**config.mk**
```make
export PLATFORM = ihp-sg13g2
export DESIGN_NAME = bus_arbiter8_flat
export DESIGN_NICKNAME = d
export VERILOG_FILES = /design/src/rtl/bus_arbiter8_if.sv /design/src/rtl/bus_arbiter8.sv /design/src/flat_wrapper.sv
export SDC_FILE = /design/constraint.sdc
export NUM_CORES = 1
export LEC_CHECK = 0
export BUFFER_PORTS_ARGS = -buffer_cell sg13g2_buf_2
export CAP_MARGIN = 20
export CORE_ASPECT_RATIO = 0.8
export CORE_MARGIN = 17
export CORE_UTILIZATION = 41
export CTS_BUF_LIST = sg13g2_buf_4
export DETAILED_ROUTE_END_ITERATION = 10
export SYNTH_ARGS = -nofsm -noshare
export SYNTH_HDL_FRONTEND = slang
export SYNTH_SLANG_ARGS = --single-unit
```
**constraint.sdc**
```tcl
create_clock -name Clock -period 3.43 [get_ports Clock]
set_clock_uncertainty 0.2 [all_clocks]
set_input_delay 0.5145 -clock Clock [delete_from_list [all_inputs] [get_ports Clock]]
set_output_delay 0.5145 -clock Clock [all_outputs]
set_load 0.02 [all_outputs]
```
**src/rtl/bus_arbiter8_if.sv**
```systemverilog
// Request/grant bundle between the bus requesters and the round-robin arbiter.
// The slave side is the arbiter; the master side is the requester population.
interface bus_arbiter8_if;
   logic [7:0] req;
   logic [7:0] grant;
   logic [2:0] owner;
   logic       busy;
   logic       handoff;

   modport slave  (input req, output grant, owner, busy, handoff);
   modport master (output req, input grant, owner, busy, handoff);
endinterface

```
**src/rtl/bus_arbiter8.sv**
```systemverilog
// Round-robin arbiter for the 8-input one-hot bus mux, with a hold limit
// so no owner keeps the bus beyond MAXHOLD cycles while others are waiting.
module bus_arbiter8 #(
   parameter int unsigned MAXHOLD = 4
) (
   input logic          Clock,
   input logic          Resetn,
   bus_arbiter8_if.slave bus
);
   localparam int unsigned   CW       = $clog2(MAXHOLD + 1);
   localparam logic [CW-1:0] HOLD_MAX = CW'(MAXHOLD);

   typedef enum logic {IDLE, OWN} state_t;

   state_t        state_q, state_d;
   logic [2:0]    ptr_q, ptr_d;
   logic [2:0]    owner_q, owner_d;
   logic [CW-1:0] cnt_q, cnt_d;
   logic [7:0]    grant_q, grant_d;
   logic          busy_q;
   logic          handoff_q, handoff_d;

   logic [7:0]    others;
   logic [3:0]    sel_idle, sel_next;

   // Returns {found, index} of the first set bit of mask, searching upward from start.
   function automatic logic [3:0] pick(input logic [7:0] mask, input logic [2:0] start);
      logic [3:0] r;
      logic [2:0] idx;
      r = '0;
      for (int unsigned i = 0; i < 8; i++) begin
         idx = start + 3'(i);
         if (!r[3] && mask[idx]) r = {1'b1, idx};
      end
      return r;
   endfunction

   always_ff @(posedge Clock or negedge Resetn) begin
      if (!Resetn) begin
         state_q   <= IDLE;
         ptr_q     <= '0;
         owner_q   <= '0;
         cnt_q     <= '0;
         grant_q   <= '0;
         busy_q    <= 1'b0;
         handoff_q <= 1'b0;
      end else begin
         state_q   <= state_d;
         ptr_q     <= ptr_d;
         owner_q   <= owner_d;
         cnt_q     <= cnt_d;
         grant_q   <= grant_d;
         busy_q    <= |grant_d;
         handoff_q <= handoff_d;
      end
   end

   always_comb begin
      state_d   = state_q;
      ptr_d     = ptr_q;
      owner_d   = owner_q;
      cnt_d     = cnt_q;
      grant_d   = grant_q;
      handoff_d = 1'b0;
      others    = bus.req & ~grant_q;
      sel_idle  = pick(bus.req, ptr_q);
      sel_next  = pick(others, owner_q + 3'd1);
      case (state_q)
         IDLE: begin
            if (sel_idle[3]) begin
               state_d   = OWN;
               owner_d   = sel_idle[2:0];
               grant_d   = 8'b1 << sel_idle[2:0];
               cnt_d     = CW'(1);
               handoff_d = 1'b1;
               ptr_d     = sel_idle[2:0] + 3'd1;
            end
         end
         OWN: begin
            // Release and preempt share the same zero-bubble switch to the next waiter.
            if ((!bus.req[owner_q] || cnt_q == HOLD_MAX) && sel_next[3]) begin
               owner_d   = sel_next[2:0];
               grant_d   = 8'b1 << sel_next[2:0];
               cnt_d     = CW'(1);
               handoff_d = 1'b1;
               ptr_d     = sel_next[2:0] + 3'd1;
            end else if (!bus.req[owner_q]) begin
               state_d = IDLE;
               owner_d = '0;
               grant_d = '0;
               cnt_d   = '0;
            end else if (cnt_q != HOLD_MAX) begin
               cnt_d = cnt_q + 1'b1;
            end
         end
         default: state_d = IDLE;
      endcase
   end

   always_comb begin
      bus.grant   = grant_q;
      bus.owner   = owner_q;
      bus.busy    = busy_q;
      bus.handoff = handoff_q;
   end
endmodule

```
**src/flat_wrapper.sv**
```systemverilog
// flat-port wrapper written by rule: the top's interface ports become plain ports
module bus_arbiter8_flat 
#(
   parameter int unsigned MAXHOLD = 4
)
  (Clock, Resetn, bus_req, bus_grant, bus_owner, bus_busy, bus_handoff);
  bus_arbiter8_if bus_i ();
  input logic Clock;
  input logic Resetn;
  input wire logic [$bits(bus_i.req)-1:0] bus_req;
  output wire logic [$bits(bus_i.grant)-1:0] bus_grant;
  output wire logic [$bits(bus_i.owner)-1:0] bus_owner;
  output wire logic [$bits(bus_i.busy)-1:0] bus_busy;
  output wire logic [$bits(bus_i.handoff)-1:0] bus_handoff;
  assign bus_i.req = bus_req;
  assign bus_grant = bus_i.grant;
  assign bus_owner = bus_i.owner;
  assign bus_busy = bus_i.busy;
  assign bus_handoff = bus_i.handoff;
  bus_arbiter8 #(.MAXHOLD(MAXHOLD)) u_core (.Clock(Clock), .Resetn(Resetn), .bus(bus_i));
endmodule
```
; After elaboration in Yosys (flattened, before gate mapping)
; Index checks and enable logic that the tools add are counted.
; Widths: inputs -> output; s select.
[word_totals]
elab_cells = 160
input_bits = 10
regBits = 20
[classes]
muxes = 72
n_reduce_logical = 35
shifts = 2
add_sub_neg = 18
bitwise = 3
eq_ne = 6
magnitude_cmp = 17
[op_table]
columns = op, count
row1 = $lt 3x4->1 const B, 17
row2 = $mux 4, 16
row3 = $bmux 1 s3, 17
row4 = $mux 3, 9
row5 = $add 3x3->3 const B, 8
row6 = $mux 8, 3
row7 = $mux 1, 21
row8 = $add 3x1->3 const B, 6
row9 = $pmux 3 s2, 3
row10 = $pmux 8 s2, 1
row11 = $shl 1x3->8 const A, 2
row12 = $logic_and 1x1->1, 15
row13 = $logic_not 1->1, 15
row14 = $add 3x2->3 const B, 4
row15 = $and 8x8->8, 1
row16 = $not 8->8, 1
row17 = $reduce_or 8->1, 1
row18 = $ne 3x3->1 const B, 2
row19 = $reduce_and 2->1, 3
row20 = $ne 4x4->1 const B, 1
row21 = $pmux 1 s2, 2
row22 = $eq 3x3->1 const B, 1
row23 = $ne 2x1->1 const B, 1
row24 = $ne 2x2->1 const B, 1
row25 = 2 further kinds, 2

; Longest topological paths before layout
; Gate-level depths: netlist of the first run.
[logic_depth]
depth_word = 30
mapped_depth = 15

; Least setup slack after synthesis of the first run
; OpenSTA, ideal clock, no wires.
[synth_path]
path_kind = input-to-reg
from = input bus_req[2]
to = register u_core.busy_q, in the netlist u_core.bus.busy
stages = 11
setup_time_ns = 0.136
arrival_ns = 2.098
path_slack_ns = 0.996
required_time_ns = 3.094
cell_sequence = buf_1 -> nor2b_2 -> mux4_1 -> nand2_1 -> nand4_1 -> a221oi_1 -> a21oi_2 -> a221oi_1 -> a21oi_1 -> nor4_1 -> nand4_1
[synth_via]
elab_chain_cells = 29
word_cells_on_any_way = 89
cone_classes = shift (2) / mux (54) / bitwise (1) / reduce/logical (32)
[synth_rtl]
columns = element, line_no
row1 = from (decl), flat_wrapper.sv:10  ; input wire logic [$bits(bus_i.req)-1:0] bus_req;
row2 = $and 8x8->8, bus_arbiter8.sv:65  ; others = bus.req & ~grant_q;
row3 = $bmux 1 s3, bus_arbiter8.sv:33  ; if (!r[3] && mask[idx]) r = {1'b1, idx};
row4 = $mux 1 (implied by the code), bus_arbiter8.sv:33
row5 = $mux 4, bus_arbiter8.sv:33
row6 = $logic_not 1->1, bus_arbiter8.sv:33
row7 = $logic_and 1x1->1, bus_arbiter8.sv:33
row8 = $mux 4, bus_arbiter8.sv:33
row9 = $logic_not 1->1, bus_arbiter8.sv:33
row10 = (+13 left out), -
row11 = $mux 4, bus_arbiter8.sv:33
row12 = $logic_not 1->1, bus_arbiter8.sv:33
row13 = $logic_and 1x1->1, bus_arbiter8.sv:33
row14 = $mux 4, bus_arbiter8.sv:33
row15 = $shl 1x3->8 / $logic_and 1x1->1 (equally long branches), "bus_arbiter8.sv:83, bus_arbiter8.sv:81"
row16 = $mux 8, bus_arbiter8.sv:81  ; if ((!bus.req[owner_q] || cnt_q == HOLD_MAX) && sel_next[3]) begin
row17 = $pmux 8 s2 *, bus_arbiter8.sv:68  ; case (state_q)
row18 = $reduce_or 8->1 *, bus_arbiter8.sv:53  ; busy_q <= |grant_d;
row19 = to (signal assigned), bus_arbiter8.sv:53
row20 = to (decl), bus_arbiter8.sv:20  ; logic busy_q;
; Every way passes the cells marked *; elsewhere a longest branch is shown, timed or not. The select of a mux whose other input is x is not followed.
; A chain may end at the register's enable or synchronous reset.

; Worst setup path in the final report of the first run
[layout_path]
from = register u_core.owner_q[0], in the netlist u_core.bus.owner[0]
to = register u_core.busy_q, in the netlist u_core.bus.busy
[layout_via]
elab_chain_cells = 29
word_cells_on_any_way = 56
cone_classes = add/sub (8) / shift (1) / mux (29) / reduce/logical (18)
[layout_rtl]
columns = element, line_no
row1 = from (decl), bus_arbiter8.sv:17  ; logic [2:0] owner_q, owner_d;
row2 = from (signal assigned), bus_arbiter8.sv:50  ; owner_q <= owner_d;
row3 = branches (longest 26 deep; another with $add 3x1->3), -
row4 = $mux 8 *, bus_arbiter8.sv:81
row5 = $pmux 8 s2 *, bus_arbiter8.sv:68
row6 = $reduce_or 8->1 *, bus_arbiter8.sv:53
; Mark *: on every way between the ends. The select of a mux whose other input is x is not followed.

==> flow_summary.json, run 1 <==
{
  "synth_xor_area_share_pct": 1.757,
  "syn_to_final_growth_pct": 3.044,
  "multi_input_area_sq_um": 4297,
  "crit_required_ps": 3290,
  "slowest_delay_ps": 360,
  "start_kind": "register",
  "final_cell_mix": "o21ai_1, buf_1, nand2_1, mux2_1",
  "max-slew-margin-rel_pct": 85.54,
  "drive_above_1_share_pct": 7.692,
  "cp.arrival_ps": 2740,
  "fin_cells": 455,
  "ir_worst_vdd_uv": 4692,
  "hold_viol": 0,
  "ctsResizeCount": 0,
  "synth.area.top_cells": "dfrbpq_1, mux4_1, mux2_1",
  "drv_fanout": 0,
  "synth-simple-area-share_pct": 29.84,
  "dr.pass1.iters": 5,
  "initial_utilization_pct": 42.77,
  "dpl.hpwl_mm": 10.88,
  "worstSetupPathType": "register to register",
  "synth.distinct_cells": 38,
  "drv_slew": 0,
  "cts_root_buf": "buf_4",
  "well_tap_count": 0,
  "p_leak_nw": 494.8,
  "grt_pass1_vias": 3358,
  "routed_via_density": 7.534,
  "seq_area_frac_synth_pct": 16.95,
  "finalCritPeriodShare_pct": 83.98,
  "ant_nets": 0,
  "cpMaxStageDelayCell": "a221oi_1",
  "cp_max_fo": 8,
  "worst-slew-pin-transition_ps": 362.6,
  "outcome": "completed",
  "nets": 467,
  "fp.dieH_microns": 140.2,
  "dpl_worst_slack_ps": 449.7,
  "cts_buffers": 5,
  "clock_latency_ps": 190,
  "h-tree-depth": 2,
  "timing.setup.tns_ps": 0,
  "route.detailed.drc": 0,
  "fin_crit_ps": 2881,
  "synth_area_per_cell_sq_um": 13.54,
  "setup_viol": 0,
  "syn_inst": 427,
  "core_area_sq_um": 13520,
  "drt_wl_total_mm": 13.63,
  "worst-path-buf-inv": 2,
  "path_delay_family": "compound AO/OA/AOI/OAI gates",
  "synth_comb_area_leader": "simple AND/OR/NAND/NOR gates",
  "wl_metal2_mm": 5.960,
  "hold_buffers": 0,
  "nFillCells": 856,
  "vias": 3428,
  "fmax_ghz": 0.3472,
  "die_x_microns": 166.8,
  "setup_ws_ps": 549.4,
  "die_area_sq_um": 23390,
  "route.metal4.wl_microns": 535,
  "track_usage_pct": 7.790,
  "drtIter0Drc": 313,
  "total_power_w": 0.002914,
  "clock_path_buffers": 2,
  "min_path_type": "register to register",
  "synth_compound_gate_area_share_pct": 18.13,
  "antenna_found_initial": 0,
  "diodes": 0,
  "cts_tree": "done",
  "syn_area_sq_um": 5782,
  "grt_pass1_wl_mm": 21.46,
  "ios": 23,
  "synth-seq-cells": 20,
  "worst_setup_path_end_kind": "register",
  "p_per_area_nw_per_um2": 489.0,
  "cts.clk_slew.worst_paths_ps": 40,
  "muxShareOfSynthArea_pct": 24.57,
  "globalRouteOverflowTotal": 0,
  "clock-sinks": 20,
  "dr_wl_metal3_mm": 7.100,
  "yosysTopAreaCell": "dfrbpq_1",
  "seq_area_sq_um": 979.8,
  "grt_max_degree": 9,
  "row_count": 27,
  "yosys_warnings": 1,
  "avgRoutedWirePerCell_microns": 29.95,
  "synthFlopType": "dfrbpq_1",
  "rsz0062_at_grt": "false",
  "postCtsSetupRepairBufs": 0,
  "whs_ps": 113.2,
  "yosys.area.top_type_share_pct": 16.95,
  "synth_nets": 437,
  "gp_congestion": 0.5226,
  "place_inst": 450,
  "port_buffers": 22,
  "maxCapViolCount": 0,
  "crit_chain": "buf_1 -> inv_2 -> mux4_1 -> mux2_1 -> nand4_1 -> a221oi_1 -> a21oi_2 -> a221oi_1 -> a21oi_1 -> nor4_1 -> nand4_1"
}
[power by group]
part / internal, W / switching (W) / total (W)
registers: 0.000466 / 0.0000821 / 0.000548
logic: 0.00102 / 0.00125 / 0.00226
clock network: 0.0000535 / 0.0000503 / 0.000104
[worst paths after layout]
check	end	depth (start not counted)	from	slack, ps
worst max-delay path	u_core.bus.busy$_DFF_PN0_	11	u_core.bus.owner[0]$_DFFE_PN0P_	550
worst min register to register	u_core.cnt_q[1]$_DFFE_PN0P_	1	u_core.cnt_q[1]$_DFFE_PN0P_	110
max in group asynchronous	u_core.bus.grant[2]$_DFF_PN0_	2	Resetn	2450
worst max register to register	u_core.bus.busy$_DFF_PN0_	11	u_core.bus.owner[0]$_DFFE_PN0P_	550
min in group asynchronous	u_core.bus.grant[3]$_DFF_PN0_	1	Resetn	330
worst min-delay path	u_core.cnt_q[1]$_DFFE_PN0P_	1	u_core.cnt_q[1]$_DFFE_PN0P_	110
[final cells by class]
class / instances / area share (%)
Multi-Input combinational cell: 347 / 72.11
Sequential cell: 20 / 16.44
Timing Repair Buffer: 63 / 8.343
Inverter: 20 / 1.888
Clock buffer: 5 / 1.218
[stage by stage]
step           instance area (sq um)  util (%)
6_report                        5958     44.07
5_1_grt                         5958     44.07
4_1_cts                         5958     44.07
3_5_place_dp                    5886     43.53
3_3_place_gp                    5886     43.53
2_1_floorplan                   5782         -
[logic make-up after synthesis]
family                    after synthesis
DFF                                    20
xor gates and xnor gates                7
muxes                                  53
AOI/OAI and AO/OA                     100
buffers and inverters                  60
and+or+nand+nor                       187
[synth_stat cells, types with 4 or more instances]
library cell	instances
a22oi_1	11
nand4_1	13
inv_1	18
or2_1	9
a221oi_1	13
buf_2	10
a21oi_1	22
and4_1	4
mux2_1	30
buf_1	25
nand2b_1	19
nor2b_1	15
or3_1	7
nand3_1	13
nor3_1	16
o21ai_1	41
nand2_1	34
nor2_1	23
dfrbpq_1	20
a21o_1	11
nor4_1	9
xnor2_1	5
mux4_1	23
and2_1	13
[sequential cells by signal (all words and copies together), names as in the netlist]
register            cells
u_core.bus.grant        8
u_core.bus.owner        3
u_core.cnt_q            3
u_core.ptr_q            3
u_core.bus.busy         1
u_core.bus.handoff      1
u_core.state_q          1
[worst register-to-register path: stages (launching register included)]
cell and delay [ps]:
dfrbpq_1 280, buf_1 260, inv_2 170, mux4_1 310
mux2_1 180, nand4_1 190, a221oi_1 360, a21oi_2 90
a221oi_1 250, a21oi_1 140, nor4_1 180, nand4_1 130
[layer usage]
| layer | share of wire [%] | vias up | global-route usage, % |
|---|---|---|---|
| Metal4 | 3.9 | 4 | 0 |
| Metal3 | 52 | 131 | 14.05 |
| Metal2 | 44 | 1623 | 17.48 |
| Metal1 | - | 1670 | - |
| Metal5 | 0.22 | - | 0 |
(Power assumes the default switching activity.)
==> inputs of run 2 (changes only) <==
==> constraint.sdc (replaced) <==
create_clock -name Clock -period 2.7 [get_ports Clock]
set_clock_uncertainty 0.2 [all_clocks]
set_input_delay 0.405 -clock Clock [delete_from_list [all_inputs] [get_ports Clock]]
set_output_delay 0.405 -clock Clock [all_outputs]
set_load 0.02 [all_outputs]
==> flow_summary.json, run 2 (synthesis results as in run 1) <==
{
  "outcome": "completed",
  "finalCritPeriodShare_pct": 94.68,
  "avgRoutedWirePerCell_microns": 28.93,
  "slowest_delay_ps": 350,
  "ios": 23,
  "h-tree-depth": 2,
  "die_x_microns": 166.8,
  "routed_via_density": 7.211,
  "fin_crit_ps": 2556,
  "crit_required_ps": 2550,
  "worstSetupPathType": "register to register",
  "hold_viol": 0,
  "worst-path-buf-inv": 1,
  "row_count": 27,
  "ant_nets": 0,
  "clock_latency_ps": 190,
  "cp.arrival_ps": 2410,
  "rsz0062_at_grt": "false",
  "max-slew-margin-rel_pct": 85.45,
  "timing.setup.tns_ps": 0,
  "fin_cells": 474,
  "core_area_sq_um": 13520,
  "largest_reg_flops": 8,
  "fp.dieH_microns": 140.2,
  "cpMaxStageDelayCell": "a221oi_1",
  "fmax_ghz": 0.3912,
  "grt_pass1_wl_mm": 21.78,
  "nFillCells": 838,
  "drive_above_1_share_pct": 9.072,
  "cp_max_fo": 7,
  "cts_tree": "done",
  "track_usage_pct": 7.858,
  "dpl.hpwl_mm": 11.05,
  "nets": 486,
  "whs_ps": 126.9,
  "min_path_type": "register to register",
  "final_common_cell": "buf_1",
  "syn_to_final_growth_pct": 6.087,
  "clock-sinks": 20,
  "antenna_found_initial": 0,
  "drt_wl_total_mm": 13.71,
  "start_kind": "register",
  "drv_fanout": 0,
  "cts.clk_slew.worst_paths_ps": 40,
  "clock_path_buffers": 2,
  "grt_pass1_vias": 3432,
  "route.detailed.drc": 0,
  "dr.pass1.iters": 4,
  "place_inst": 466,
  "maxCapViolCount": 0,
  "diodes": 0,
  "die_area_sq_um": 23390,
  "grt_max_degree": 9,
  "globalRouteOverflowTotal": 0,
  "cts_root_buf": "buf_4",
  "well_tap_count": 0,
  "final_cell_mix": "buf_1, o21ai_1, nand2_1, mux2_1, buf_2",
  "worst_setup_path_end_kind": "register",
  "drtIter0Drc": 270,
  "initial_utilization_pct": 42.77,
  "drv_slew": 0,
  "vias": 3418,
  "path_delay_family": "compound AO/OA/AOI/OAI gates",
  "gp_congestion": 0.5231,
  "port_buffers": 22,
  "crit_chain": "buf_1 -> mux4_1 -> mux2_1 -> nand4_1 -> a221oi_1 -> a21oi_2 -> a221oi_1 -> a21oi_1 -> nor4_1 -> nand4_1",
  "worst-slew-pin-transition_ps": 364.8,
  "cts_buffers": 5,
  "setup_viol": 0
}
-- run 2: changes by cell type in the layout (fill, tap and decap cells not counted), sizes merged --
cell  change
buf      +19
-- run 2: what timing repair did --
action,in CTS,in global routing
setup buffers,0,3
setup endpoints to repair,0,6
gates resized for setup,0,4
hold endpoints to repair,0,0
hold buffers,0,0
-- run 2: stage by stage --
stage                     worst slack (ps)  area, sq um  util [%]
after floorplan                      375.7         5782         -
after global placement               51.40         6007     44.43
after detailed placement             38.65         6007     44.43
after CTS                            77.11         6080     44.97
after global routing                 14.06         6134     45.37
final                                143.6         6134     45.37
-- run 2: cell type report --
type	instances	area (sq um)	area share (%)
timing repair buffer	82	662.3	10.80
multi-input combinational	347	4307	70.22
inverter	20	112.5	1.834
sequential	20	979.8	15.97
clock buffer	5	72.58	1.183
-- run 2: path summary, 6_finish.rpt --
path | slack, ps | startpoint | to | cells after the start
max in group asynchronous | 1770 | Resetn | u_core.bus.handoff$_DFF_PN0_ | 2
setup reg to reg | 140 | u_core.bus.owner[0]$_DFFE_PN0P_ | u_core.bus.busy$_DFF_PN0_ | 10
hold / removal | 130 | u_core.cnt_q[1]$_DFFE_PN0P_ | u_core.cnt_q[1]$_DFFE_PN0P_ | 1
setup / recovery | 140 | u_core.bus.owner[0]$_DFFE_PN0P_ | u_core.bus.busy$_DFF_PN0_ | 10
hold reg to reg | 130 | u_core.cnt_q[1]$_DFFE_PN0P_ | u_core.cnt_q[1]$_DFFE_PN0P_ | 1
min in group asynchronous | 240 | Resetn | u_core.bus.busy$_DFF_PN0_ | 1
-- run 2: layer usage --
layer | GRT usage (%) | wire, microns | up-vias
Metal5 | 0 | 0 | -
Metal2 | 17.54 | 6125 | 1616
Metal3 | 14.16 | 7103 | 98
Metal4 | 0.1192 | 484 | 0
Metal1 | - | - | 1704
Power of run 2 is left out: the tool's default activity adds up to more than one toggle a clock period on the data nets, which glitch-free logic cannot reach.
==> inputs of run 3 (changes only) <==
--- a/config.mk
+++ b/config.mk
@@ -12,6 +12,7 @@
 export CORE_UTILIZATION = 41
 export CTS_BUF_LIST = sg13g2_buf_4
 export DETAILED_ROUTE_END_ITERATION = 10
+export PLACE_DENSITY = 0.68
 export SYNTH_ARGS = -nofsm -noshare
 export SYNTH_HDL_FRONTEND = slang
 export SYNTH_SLANG_ARGS = --single-unit
==> flow_summary.json, run 3 (synthesis results as in run 1) <==
{
  "drv_slew": 0,
  "final_common_cell": "buf_1",
  "worst-slew-pin-transition_ps": 356.9,
  "dr.pass1.iters": 5,
  "final_cell_mix": "buf_1, o21ai_1, nand2_1, mux2_1, buf_2",
  "dr_wl_metal3_mm": 7.097,
  "dpl.hpwl_mm": 11.60,
  "cp_max_fo": 8,
  "r2r_end": "u_core.bus.busy$_DFF_PN0_",
  "largest_reg_flops": 8,
  "clock-sinks": 20,
  "syn_to_final_growth_pct": 8.848,
  "nets": 500,
  "clock_path_buffers": 2,
  "core_area_sq_um": 13520,
  "avgRoutedWirePerCell_microns": 29.19,
  "globalRouteOverflowTotal": 0,
  "rr_worst_depth": 11,
  "vias": 3563,
  "crit_path_start": "u_core.bus.owner[1]$_DFFE_PN0P_",
  "ant_nets": 0,
  "die_area_sq_um": 23390,
  "initial_utilization_pct": 42.77,
  "gp_congestion": 0.5616,
  "fmax_ghz": 0.3831,
  "drv_fanout": 0,
  "r2r-start": "u_core.bus.owner[1]$_DFFE_PN0P_",
  "crit_required_ps": 2540,
  "fp.dieH_microns": 140.2,
  "routed_via_density": 7.301,
  "topRoutingLayerUsed": "Metal5",
  "route.detailed.drc": 0,
  "cts.clk_slew.worst_paths_ps": 40,
  "track_usage_pct": 8.190,
  "row_count": 27,
  "nFillCells": 843,
  "timing.setup.tns_ps": 0,
  "grt_pass1_vias": 3516,
  "worstSetupPathType": "register to register",
  "min_path_type": "register to register",
  "port_buffers": 22,
  "cts_tree": "done",
  "outcome": "completed",
  "cts_buffers": 5,
  "setup_ws_ps": 90.00,
  "die_x_microns": 166.8,
  "h-tree-depth": 2,
  "maxCapViolCount": 0,
  "seq_area_sq_um": 983.4,
  "clock_latency_ps": 190,
  "setup_viol": 0,
  "r2r_setup_slack_ps": 90,
  "max-slew-margin-rel_pct": 85.77,
  "ios": 23,
  "cp.arrival_ps": 2450,
  "grt_pass1_wl_mm": 22.62,
  "finalCritPeriodShare_pct": 96.67,
  "drive_above_1_share_pct": 11.07,
  "drtIter0Drc": 304,
  "endpoint": "u_core.bus.busy$_DFF_PN0_",
  "multi_input_area_sq_um": 4349,
  "diodes": 0,
  "route.metal4.wl_microns": 623,
  "wl_metal2_mm": 6.517,
  "rsz0062_at_grt": "false",
  "cts_root_buf": "buf_4",
  "grt_max_degree": 9,
  "well_tap_count": 0,
  "antenna_found_initial": 0,
  "start_kind": "register",
  "dpl_worst_slack_ps": 25.14,
  "hold_buffers": 0,
  "fin_crit_ps": 2610,
  "hold_viol": 0,
  "drt_wl_total_mm": 14.24,
  "worst_setup_path_end_kind": "register"
}
## run 3: worst min path at each step
stage / from / end / slack [ps] / depth (start not counted)
after floorplan: u_core.cnt_q[1]$_DFFE_PN0P_ / u_core.cnt_q[1]$_DFFE_PN0P_ / 80 / 1
after global placement: u_core.cnt_q[1]$_DFFE_PN0P_ / u_core.cnt_q[1]$_DFFE_PN0P_ / 110 / 1
after detailed placement: u_core.cnt_q[1]$_DFFE_PN0P_ / u_core.cnt_q[1]$_DFFE_PN0P_ / 110 / 1
after CTS: u_core.cnt_q[1]$_DFFE_PN0P_ / u_core.cnt_q[1]$_DFFE_PN0P_ / 120 / 1
after global routing: u_core.cnt_q[1]$_DFFE_PN0P_ / u_core.cnt_q[1]$_DFFE_PN0P_ / 140 / 1
final: u_core.cnt_q[1]$_DFFE_PN0P_ / u_core.cnt_q[1]$_DFFE_PN0P_ / 120 / 1
## run 3: worst max-delay path, stage by stage, from the launching register on
cell and delay [ps]:
dfrbpq_2 240, buf_4 160, buf_1 160, mux2_1 210, mux4_1 220, nand2b_1 130
a221oi_1 260, a21oi_2 90, a221oi_1 280, a21oi_1 140, nor4_1 190, nand4_1 170
## run 3: cell type report
cell class	instances	area share (%)
multi-input cells	347	69.10
flip-flops and latches	20	15.62
repair buffers	96	12.34
inverters	20	1.787
clock buffers	5	1.153
## run 3: layer usage
layer   up-vias  track usage [%]
Metal1     1729                -
Metal2     1680            18.61
Metal3      152            14.36
Metal4        2           0.3178
Metal5        -                0
## run 3: what timing repair did
action / 4_1_cts / 5_1_grt
resized for setup: 0 / 18
setup buffers: 0 / 13
hold endpoints to repair: 0 / 0
setup endpoints to repair: 0 / 12
## run 3: metrics by stage
stage / area (sq um) / utilization, % / std cells / hold slack (ps)
2_1_floorplan: 5782 / - / 427 / 81.58
3_3_place_gp: 6044 / 44.70 / 470 / 105.3
3_5_place_dp: 6044 / 44.70 / 470 / 107.4
4_1_cts: 6116 / 45.24 / 475 / 123.6
5_1_grt: 6294 / 46.55 / 488 / 141.2
6_report: 6294 / 46.55 / 488 / 119.2
Power of run 3 is left out for the same reason.
